===== src/rtl/uart_chk_pkg.sv =====
//------------------------------------------------------------------------------
// Module   : uart_chk_pkg
// Purpose  : Shared types, constants and helpers for the UART echo checker.
// Revision : 1.0 - initial release
//------------------------------------------------------------------------------
`default_nettype none

package uart_chk_pkg;

  localparam int CNT_W = 16;

  // Feedback taps l[7]^l[5]^l[4]^l[3]
  localparam logic [7:0] LFSR_TAPS = 8'hB8;

  typedef enum logic [2:0] {
    ST_IDLE  = 3'd0,
    ST_SEND  = 3'd1,
    ST_WAIT  = 3'd2,
    ST_CHECK = 3'd3,
    ST_NEXT  = 3'd4
  } state_t;

  function automatic logic [CNT_W-1:0] sat_inc(input logic [CNT_W-1:0] v);
    return (v == {CNT_W{1'b1}}) ? v : v + CNT_W'(1);
  endfunction

  function automatic logic [7:0] lfsr_next(input logic [7:0] l);
    return {l[6:0], ^(l & LFSR_TAPS)};
  endfunction

endpackage

`default_nettype wire


===== src/rtl/uart_chk_lfsr.sv =====
//------------------------------------------------------------------------------
// Module   : uart_chk_lfsr
// Purpose  : 8-bit Fibonacci LFSR with synchronous load of the seed.
// Revision : 1.0 - initial release
//------------------------------------------------------------------------------
`default_nettype none

module uart_chk_lfsr
  import uart_chk_pkg::*;
(
  input  logic       clk_out1,
  input  logic       rst,
  input  logic       load,
  input  logic       step,
  input  logic [7:0] seed,
  output logic [7:0] value
);

  logic [7:0] value_q, value_d;

  always_comb begin
    value_d = value_q;
    if (load) begin
      value_d = seed;
    end else if (step) begin
      value_d = lfsr_next(value_q);
    end
  end

  always_ff @(posedge clk_out1) begin
    if (rst) begin
      value_q <= seed;
    end else begin
      value_q <= value_d;
    end
  end

  assign value = value_q;

endmodule

`default_nettype wire


===== config.mk =====
export PLATFORM = ihp-sg13g2
export DESIGN_NAME = uart_chk_lfsr
export DESIGN_NICKNAME = d
export VERILOG_FILES = /design/src/rtl/uart_chk_pkg.sv /design/src/rtl/uart_chk_lfsr.sv
export SDC_FILE = /design/constraint.sdc
export NUM_CORES = 1
export LEC_CHECK = 0
export ABC_CLOCK_PERIOD_IN_PS = 1000
export BUFFER_PORTS_ARGS = -buffer_cell sg13g2_buf_2
export CAP_MARGIN = 10
export CORE_AREA = 17 17 80 83
export DETAILED_ROUTE_END_ITERATION = 12
export DIE_AREA = 0 0 97 100
export HOLD_SLACK_MARGIN = 0.12
export PLACE_DENSITY = 0.36
export SYNTH_ARGS = -nofsm -noshare
export SYNTH_HDL_FRONTEND = slang
export SYNTH_SLANG_ARGS = --single-unit

===== constraint.sdc =====
create_clock -name clk_out1 -period 1 [get_ports clk_out1]
set_clock_uncertainty 0.2 [all_clocks]
set_input_delay 0.05 -clock clk_out1 [delete_from_list [all_inputs] [get_ports clk_out1]]
set_output_delay 0.05 -clock clk_out1 [all_outputs]
set_load 0.02 [all_outputs]

Yosys cells after proc, flatten, opt, wreduce, memory -nomap -nowiden
Cells that the tools add are included.
{ "word_totals": {"regBits": 8, "in_bits": 12, "elab_cells": 6} }
{ "op_classes": {"n_mux": 3, "n_reduce_logical": 2} }
{ "ops": {"columns": ["cell", "count"], "rows": [
  ["two-way mux 8 bit", 3],
  ["XOR reduction 8 bit", 1],
  ["nonzero test 3 bit", 1]
]} }

Depth between registers and ports, before layout
Gate-level depths: netlist of run 1.
{ "depth": {"ltp_word": 4, "ltp_mapped": 4} }

Worst setup path after synthesis of run 1
No wires, ideal clock.
{ "synth_timing": {"path_type": "register to register", "from": "register value_q[4] (netlist: value[4])", "to": "register value_q[0] (netlist: value[0])", "arrival_ns": 0.546, "slack_ns": 0.131, "stages_incl_launch_ff": 4, "period_less_slack_ns": 0.869, "path_cell_list": "dfrbpq_1 -> xor2_1 -> xnor2_1 -> o21ai_1"} }
{ "synth_via": {"elab_chain_cells": 4} }
{ "synth_rtl": {"columns": ["item", "line_no", "text"], "rows": [
  ["from (decl)", "uart_chk_lfsr.sv:19", "logic [7:0] value_q, value_d;"],
  ["from (signal assigned)", "uart_chk_lfsr.sv:34", "value_q <= value_d;"],
  ["XOR reduction 8 bit", "uart_chk_pkg.sv:28", "return {l[6:0], ^(l & LFSR_TAPS)};"],
  ["two-way mux 8 bit", "uart_chk_lfsr.sv:25", "end else if (step) begin"],
  ["two-way mux 8 bit", "uart_chk_lfsr.sv:23", "if (load) begin"],
  ["two-way mux 8 bit", "uart_chk_lfsr.sv:31", "if (rst) begin"]
]} }
Every way passes these cells. The select of a mux whose other input is x is not followed.
A chain may end at the register's enable or synchronous reset.

Worst setup path in the final report of run 1
{ "layout_timing": {"from": "input step", "to": "register value_q[1] (netlist: value[1])"} }
{ "layout_via": {"elab_chain_cells": 1} }
{ "layout_rtl": {"columns": ["item", "line_no", "text"], "rows": [
  ["from (decl)", "uart_chk_lfsr.sv:14", "input logic step,"],
  ["nonzero test 3 bit (no line)", null, null]
]} }
Every way passes these cells.

==> results.cfg, run 1 <==
[outcome]
outcome = finished, violations left
violations = negative hold slack

[placement]
dp_hpwl_mm = 1.30
dp_cells = 76
gp_congestion = 0.471
pre_cts_slack_ns = 0.137
port_buffers = 19

[logic_synthesis]
ys_seq_elements = 8
synthCells = 48
synth_top_area_share = 0.494
synth-seq-area-share = 0.494
synth_cell_type_count = 16
synthTopCellsByArea = dfrbpq_1 49%, a21oi_1 13%, nor2b_1 8.0%, nor2_1 6.4%, a21oi_2 5.5%
synth_area_um2 = 793
synth_top_cell_by_area = dfrbpq_1
ys.warnings.count = 1
avgSynthCellArea_um2 = 16.5

[sta]
finalSetupTns_ns = 0
max_slew_margin = 0.926
drv_fanout = 0
setup_viol = 0
fin_ws_ns = 0.0473
rsz0062_at_grt = no
fin_hold_ws_ns = -0.0585
period_minus_slack_ns = 0.953
tightest_slew_ns = 0.186
hold_viol = 3
fmax_ghz = 1.05
fin_crit_sh = 0.953
maxSlewViolCount = 0

[drt]
wirelength_mm = 1.60
drc_errors = 0
via_count = 404
drt-initial-drc-count = 19
metal4_length_um = 0
postRouteAntennaNets = 0
wl_metal3_um = 627
routedLengthmetal2_um = 976
routedWlPerCell_um = 18.2
viasPerCell = 4.59
drt_pass1_iterations = 3

[grt]
grt_pass1_vias = 417
grt_pass1_wl_mm = 2.48
overflow = 0
grt_max_degree = 9
antenna_found_initial = 0
grt_usage = 0.0260

[clock_tree]
clock_latency_ns = 0.15
clk_pin_slew_ns = 0.05
root_buffer = buf_2
holdBufCountCts = 9
cts_tree = done
clock_tree.buffer_depth = 2
cts_max_level = 1
cts.sinks = 8
cts_buffers = 3

[floorplanning]
io_pins = 20
dieHeight_um = 100
core_area_mm2 = 0.00377
rows = 16
die-area_mm2 = 0.00970
start_util = 0.210
die_w_um = 97
nWellTaps = 0

[final_layout]
largest_reg_flops = 8
fin_nets = 102
area_delta_synth_final_pct = 54.7
antenna_cells = 0
drive_gt1_frac = 0.330
fill_cells = 266
stdcell_count = 88

[worst_setup_path]
crit_type = in -> reg
cp_max_fo = 6
cp_slowest_cell = dlygate4sd3_1
cp_cell_sequence = dlygate4sd3_1 > buf_8 > buf_2 > nor2b_1 > a21oi_1 > a21oi_2
end_kind = flop
cp.arrival_ns = 0.79
max_stage_delay_ns = 0.38
r2r.worst_path.cells = 3
worstReg2RegStart = value[4]
cp.required_ns = 0.84
r2r_end = value[0]
rrSetupSlack_ns = 0.15
start_kind = primary input

[power]
p_leak_nw = 165
power_mw = 0.751
ir_worst_vdd_v = 0.00150
powerDensity_mw_per_mm2 = 612

[hold_path]
min-delay-start = load
hold_depth = 3
hold_path.class = in -> reg
hold_path_end = value[1]

[job]
maxCapViolCount = 0
-- what timing repair did --
action,in CTS,in global routing
setup buffers,0,0
endpoints found under the setup margin,0,3
endpoints found under the hold margin,8,8
resized for setup,0,3
-- area by class of cell --
cell class,instances,area (um^2),area share
Sequential cell,8,392,0.320
Multi-Input combinational cell,36,356,0.290
Inverter,1,5.44,0.00444
Clock buffer,3,27.2,0.0222
Tie cell,8,58.1,0.0473
Timing Repair Buffer,32,388,0.317
-- cell usage after synthesis (all sizes together) --
library cell,number
dfrbpq,8
buf,2
nand2,1
xnor2,1
a21oi,14
nand2b,1
nor2b,7
inv,1
tiehi,1
xor2,2
mux2,1
o21ai,1
nor2,8
-- worst max path at each step --
stage	from	cells past startpoint	endpoint
after floorplan	value[4]	3	value[0]
after global placement	value[3]	3	value[0]
after detailed placement	rst	4	value[0]
after CTS	step	6	value[1]
after global routing	step	6	value[5]
final	step	6	value[1]
-- placed cells by master, fill, tap and decap left out, drive strengths merged --
cell type / Yosys / routed
mux2: 1 / 1
o21ai: 1 / 1
nand2: 1 / 1
dfrbpq: 8 / 8
nor2: 8 / 8
tiehi: 1 / 8
inv: 1 / 1
nor2b: 7 / 7
buf: 2 / 26
xnor2: 1 / 1
nand2b: 1 / 1
a21oi: 14 / 14
dlygate4sd3: 0 / 9
xor2: 2 / 2
-- power breakdown --
group | switching (mW) | internal (mW)
Combinational | 0.0660 | 0.0868
Sequential | 0.0154 | 0.454
Clock | 0.0692 | 0.0593
Total | 0.151 | 0.600
-- critical path: cells and delay by family --
kind                   cells  cell delay (ns)
buffers and inverters      3             0.56
AO/OA/AOI/OAI              2             0.12
AND/OR/NAND/NOR            1             0.06
-- through the flow --
step	util	cell area [um^2]
floorplan	-	844
global placement	0.273	1030
detailed placement	0.273	1030
CTS	0.319	1200
global route	0.325	1230
finish	0.325	1230
-- cell families (layout without fill, tap and decap cells) --
| logic type | Yosys count | count (layout) | share of synthesized area |
|---|---|---|---|
| and+or+nand+nor | 17 | 17 | 0.178 |
| AOI/OAI and AO/OA | 15 | 15 | 0.192 |
| DFF | 8 | 8 | 0.494 |
| xor gates and xnor gates | 3 | 3 | 0.0549 |
| buffers and inverters | 3 | 36 | 0.0481 |
| other | 1 | 8 | 0.00915 |
| muxes | 1 | 1 | 0.0229 |
-- layer usage --
| metal | up-vias | track usage | part of all wire |
|---|---|---|---|
| Metal1 | 238 | - | - |
| Metal2 | 166 | 0.0757 | 0.61 |
| Metal3 | 0 | 0.0346 | 0.39 |
| Metal4 | 0 | 0 | 0 |
| Metal5 | - | 0 | 0 |
No activity file was read; power rests on OpenSTA's default activity.
==> run 2, diff against run 1 <==
--- a/config.mk
+++ b/config.mk
@@ -12,7 +12,6 @@
 export DETAILED_ROUTE_END_ITERATION = 12
 export DIE_AREA = 0 0 97 100
 export HOLD_SLACK_MARGIN = 0.12
-export PLACE_DENSITY = 0.36
 export SYNTH_ARGS = -nofsm -noshare
 export SYNTH_HDL_FRONTEND = slang
 export SYNTH_SLANG_ARGS = --single-unit
==> constraint.sdc (replaced) <==
create_clock -name clk_out1 -period 1 [get_ports clk_out1]
set_clock_uncertainty 0.2 [all_clocks]
set_input_delay 0.05 -clock clk_out1 [delete_from_list [all_inputs] [get_ports clk_out1]]
set_output_delay 0.05 -clock clk_out1 [all_outputs]
set_load 0.01 [all_outputs]
==> results.cfg, run 2 (synthesis results as in run 1) <==
[final_layout]
largest_reg_flops = 8
layout_common_cells = 23 x buf_2, 11 x a21oi_1, 10 x dlygate4sd3_1, 8 x dfrbpq_1, 8 x tiehi
fill_cells = 264
finalInstanceArea_mm2 = 0.00120
drive_gt1_frac = 0.303
multi_input_comb_area_um2 = 356
antenna_cells = 0
seq_area_um2 = 392
area_delta_synth_final_pct = 51.9
layout_commonest_cell = buf_2
fin_nets = 103
utilization = 0.319

[placement]
post_dp_cell_area_mm2 = 0.00101
gp_congestion = 0.491
pre_cts_slack_ns = 0.136
dp_hpwl_mm = 1.34
port_buffers = 19

[worst_setup_path]
max_stage_delay_ns = 0.40
cp_max_fo = 7
cp.arrival_ns = 0.80
cp_slowest_cell = dlygate4sd3_1
cp_cell_sequence = buf_2 > buf_1 > dlygate4sd3_1 > nor2b_1 > a21oi_1 > a21oi_2
end_kind = flop
crit_type = in -> reg
cp.required_ns = 0.84
start_kind = primary input

[sta]
max_slew_margin = 0.950
drv_fanout = 0
setup_viol = 0
hold_viol = 3
maxSlewViolCount = 0
fin_ws_ns = 0.0334
fin_hold_ws_ns = -0.0756
rsz0062_at_grt = no
fin_crit_sh = 0.967
period_minus_slack_ns = 0.967
finalSetupTns_ns = 0
tightest_slew_ns = 0.126
fmax_ghz = 1.03

[floorplanning]
rows = 16
io_pins = 20
dieHeight_um = 100
nWellTaps = 0
die-area_mm2 = 0.00970
die_w_um = 97
core_area_mm2 = 0.00377
start_util = 0.210

[grt]
grt_pass1_vias = 465
antenna_found_initial = 0
grt_pass1_wl_mm = 2.69
grt_max_degree = 9
overflow = 0
grt_usage = 0.0273

[clock_tree]
cts.sinks = 8
root_buffer = buf_2
cts_buffers = 3
cts_max_level = 1
clk_pin_slew_ns = 0.05
cts_tree = done
holdBufCountCts = 10
clock_tree.buffer_depth = 2
clock_latency_ns = 0.15
cts-resized-gates = 0
cts_setup_buffers = 0

[drt]
via_count = 405
drt_pass1_iterations = 4
postRouteAntennaNets = 0
viasPerCell = 4.55
wirelength_mm = 1.65
drc_errors = 0
drt-initial-drc-count = 24
routedWlPerCell_um = 18.5

[power]
p_leak_nw = 166
ir_worst_vdd_v = 0.00266
powerDensity_mw_per_mm2 = 609

[job]
maxCapViolCount = 0

[outcome]
violations = negative hold slack
outcome = finished, violations left

[hold_path]
hold_path.class = in -> reg
==> run 2: layout make-up <==
cell class | count | area share
flip-flops and latches | 8 | 0.325
tie cells | 8 | 0.0482
multi-input cells | 36 | 0.295
repair buffers | 33 | 0.304
clock buffers | 3 | 0.0226
inverters | 1 | 0.00452
==> run 2: power by group <==
group | internal (mW) | switching [mW]
combinational | 0.0812 | 0.0577
clock | 0.0593 | 0.0673
sequential | 0.454 | 0.0150
total | 0.594 | 0.140
==> run 2: final timing paths <==
path            start  depth (start not counted)  slack (ns)        to
max reg2reg  value[4]                          3        0.12  value[0]
max              step                          6        0.03  value[1]
min reg2reg  value[2]                          2        0.16  value[3]
min              load                          3       -0.08  value[7]
==> run 2: metrics by stage <==
step | std cells | total power [mW] | hold slack [ns]
global route | 89 | 0.771 | -0.0741
detailed placement | 76 | 0.590 | 0.0293
finish | 89 | 0.734 | -0.0756
global placement | 76 | 0.588 | 0.0269
CTS | 89 | 0.742 | -0.0798
floorplan | 55 | 0.542 | -0.0359
==> run 2: critical path: cells and delay by family <==
family	cells	cell delay (ns)
compound gates	2	0.12
buf+inv	3	0.56
simple gates	1	0.07
==> run 2: per-layer routing <==
metal,up-vias,GRT usage,routed length [um]
Metal5,-,0,0
Metal4,0,0,10
Metal3,2,0.0429,731
Metal2,164,0.0703,908
Metal1,239,-,-
==> run 3, diff against run 2 <==
--- a/config.mk
+++ b/config.mk
@@ -5,13 +5,16 @@
 export SDC_FILE = /design/constraint.sdc
 export NUM_CORES = 1
 export LEC_CHECK = 0
-export ABC_CLOCK_PERIOD_IN_PS = 1000
+export ABC_CLOCK_PERIOD_IN_PS = 1150
 export BUFFER_PORTS_ARGS = -buffer_cell sg13g2_buf_2
 export CAP_MARGIN = 10
+export CELL_PAD_IN_SITES_DETAIL_PLACEMENT = 0
+export CELL_PAD_IN_SITES_GLOBAL_PLACEMENT = 1
 export CORE_AREA = 17 17 80 83
 export DETAILED_ROUTE_END_ITERATION = 12
 export DIE_AREA = 0 0 97 100
 export HOLD_SLACK_MARGIN = 0.12
+export PLACE_DENSITY_LB_ADDON = 0.1
 export SYNTH_ARGS = -nofsm -noshare
 export SYNTH_HDL_FRONTEND = slang
 export SYNTH_SLANG_ARGS = --single-unit
==> constraint.sdc (replaced) <==
create_clock -name clk_out1 -period 1.15 [get_ports clk_out1]
set_clock_uncertainty 0.2 [all_clocks]
set_input_delay 0.0575 -clock clk_out1 [delete_from_list [all_inputs] [get_ports clk_out1]]
set_output_delay 0.0575 -clock clk_out1 [all_outputs]
set_load 0.01 [all_outputs]
==> results.cfg, run 3 (synthesis results as in run 1) <==
[outcome]
outcome = complete, no violations

[floorplanning]
die-area_mm2 = 0.00970
dieHeight_um = 100
nWellTaps = 0
die_w_um = 97
rows = 16
core_area_mm2 = 0.00377
start_util = 0.210
io_pins = 20

[job]
maxCapViolCount = 0

[clock_tree]
cts_tree = done
clk_pin_slew_ns = 0.05
cts_buffers = 3
root_buffer = buf_2
clock_tree.buffer_depth = 2
clock_latency_ns = 0.15
cts_max_level = 1
cts.sinks = 8

[final_layout]
utilization = 0.363
drive_gt1_frac = 0.327
area_delta_synth_final_pct = 73.0
layout_commonest_cell = buf_2
layout_common_cells = 22 x buf_2, 19 x dlygate4sd3_1, 9 x a21oi_1, 8 x tiehi
largest_reg_flops = 8
finalInstanceArea_mm2 = 0.00137
antenna_cells = 0
fin_nets = 112

[worst_setup_path]
critical_path.startpoint = seed[7]
cp.arrival_ns = 0.96
end_kind = flop
cp_max_fo = 1
worstReg2RegStart = value[7]
start_kind = primary input
crit_type = in -> reg
cp.required_ns = 0.99

[grt]
grt_max_degree = 9
antenna_found_initial = 0
grt_usage = 0.0286
grt_pass1_wl_mm = 2.82
grt_pass1_vias = 473
overflow = 0

[drt]
routedLengthmetal2_mm = 1.02
wirelength_mm = 1.79
routedWlPerCell_um = 18.3
metal4_length_um = 0
wl_metal3_um = 771
viasPerCell = 4.19
drt_pass1_iterations = 2
postRouteAntennaNets = 0
drc_errors = 0
drt-initial-drc-count = 13
via_count = 411

[sta]
drv_fanout = 0
period_minus_slack_ns = 1.13
hold_viol = 0
tightest_slew_ns = 0.187
fmax_ghz = 0.886
fin_hold_ws_ns = 0.0975
fin_crit_sh = 0.982
maxSlewViolCount = 0
max_slew_margin = 0.926
setup_viol = 0

[placement]
post_dp_cell_area_mm2 = 0.00101
port_buffers = 19
dp_hpwl_mm = 1.34
gp_congestion = 0.489

[power]
ir_worst_vdd_v = 0.00126
powerDensity_mw_per_mm2 = 485
p_leak_nw = 158

[hold_path]
hold_path.class = in -> reg
min-delay-start = load
-- run 3: cell count changes in the layout (fill, tap and decap cells not counted), sizes merged --
cell,delta
dlygate4sd3,+9
-- run 3: routing by layer --
metal   vias to the layer above  GRT usage  part of all wire
Metal1                      256          -                 -
Metal2                      155     0.0719              0.57
Metal3                        0     0.0463              0.43
Metal4                        0          0                 0
Metal5                        -          0                 0
-- run 3: path summary, 6_finish.rpt --
path,end,slack (ns),depth (start not counted)
max,value[7],0.02,5
min,value[6],0.1,4
max reg2reg,value[7],0.04,4
min reg2reg,value[3],0.16,2
-- run 3: final cells by class --
class | count | area, um^2
sequential | 8 | 396
clock buffer | 3 | 27.2
fill | 264 | 2400
multi-input combinational | 36 | 374
timing repair buffer | 42 | 512
inverter | 1 | 5.44
tie | 8 | 58.1
-- run 3: per-stage QoR --
stage | setup WS (ns) | cells | total power [mW] | TNS (ns)
floorplan | 0.322 | 55 | 0.471 | 0
global placement | 0.251 | 76 | 0.513 | 0
detailed placement | 0.246 | 76 | 0.514 | 0
CTS | 0.00881 | 99 | 0.676 | 0
global route | -0.00155 | 98 | 0.699 | -0.00288
finish | 0.0211 | 98 | 0.665 | 0
-- run 3: timing repair --
action | 4_1_cts | 5_1_grt
endpoints found under the setup margin | 0 | 4
gates resized for setup | 0 | 6
hold buffers | 20 | 1
hold endpoints to repair | 8 | 1
setup buffers | 0 | 0
-- run 3: critical path, stage by stage --
cell           delay (ns)
dlygate4sd3_1        0.36
buf_2                0.08
nor2_2               0.06
a21oi_2              0.03
dlygate4sd3_1        0.38
-- run 3: power breakdown --
part	internal, mW	switching (mW)
clock	0.0516	0.0581
combinational	0.0921	0.0522
sequential	0.397	0.0141
total	0.540	0.124
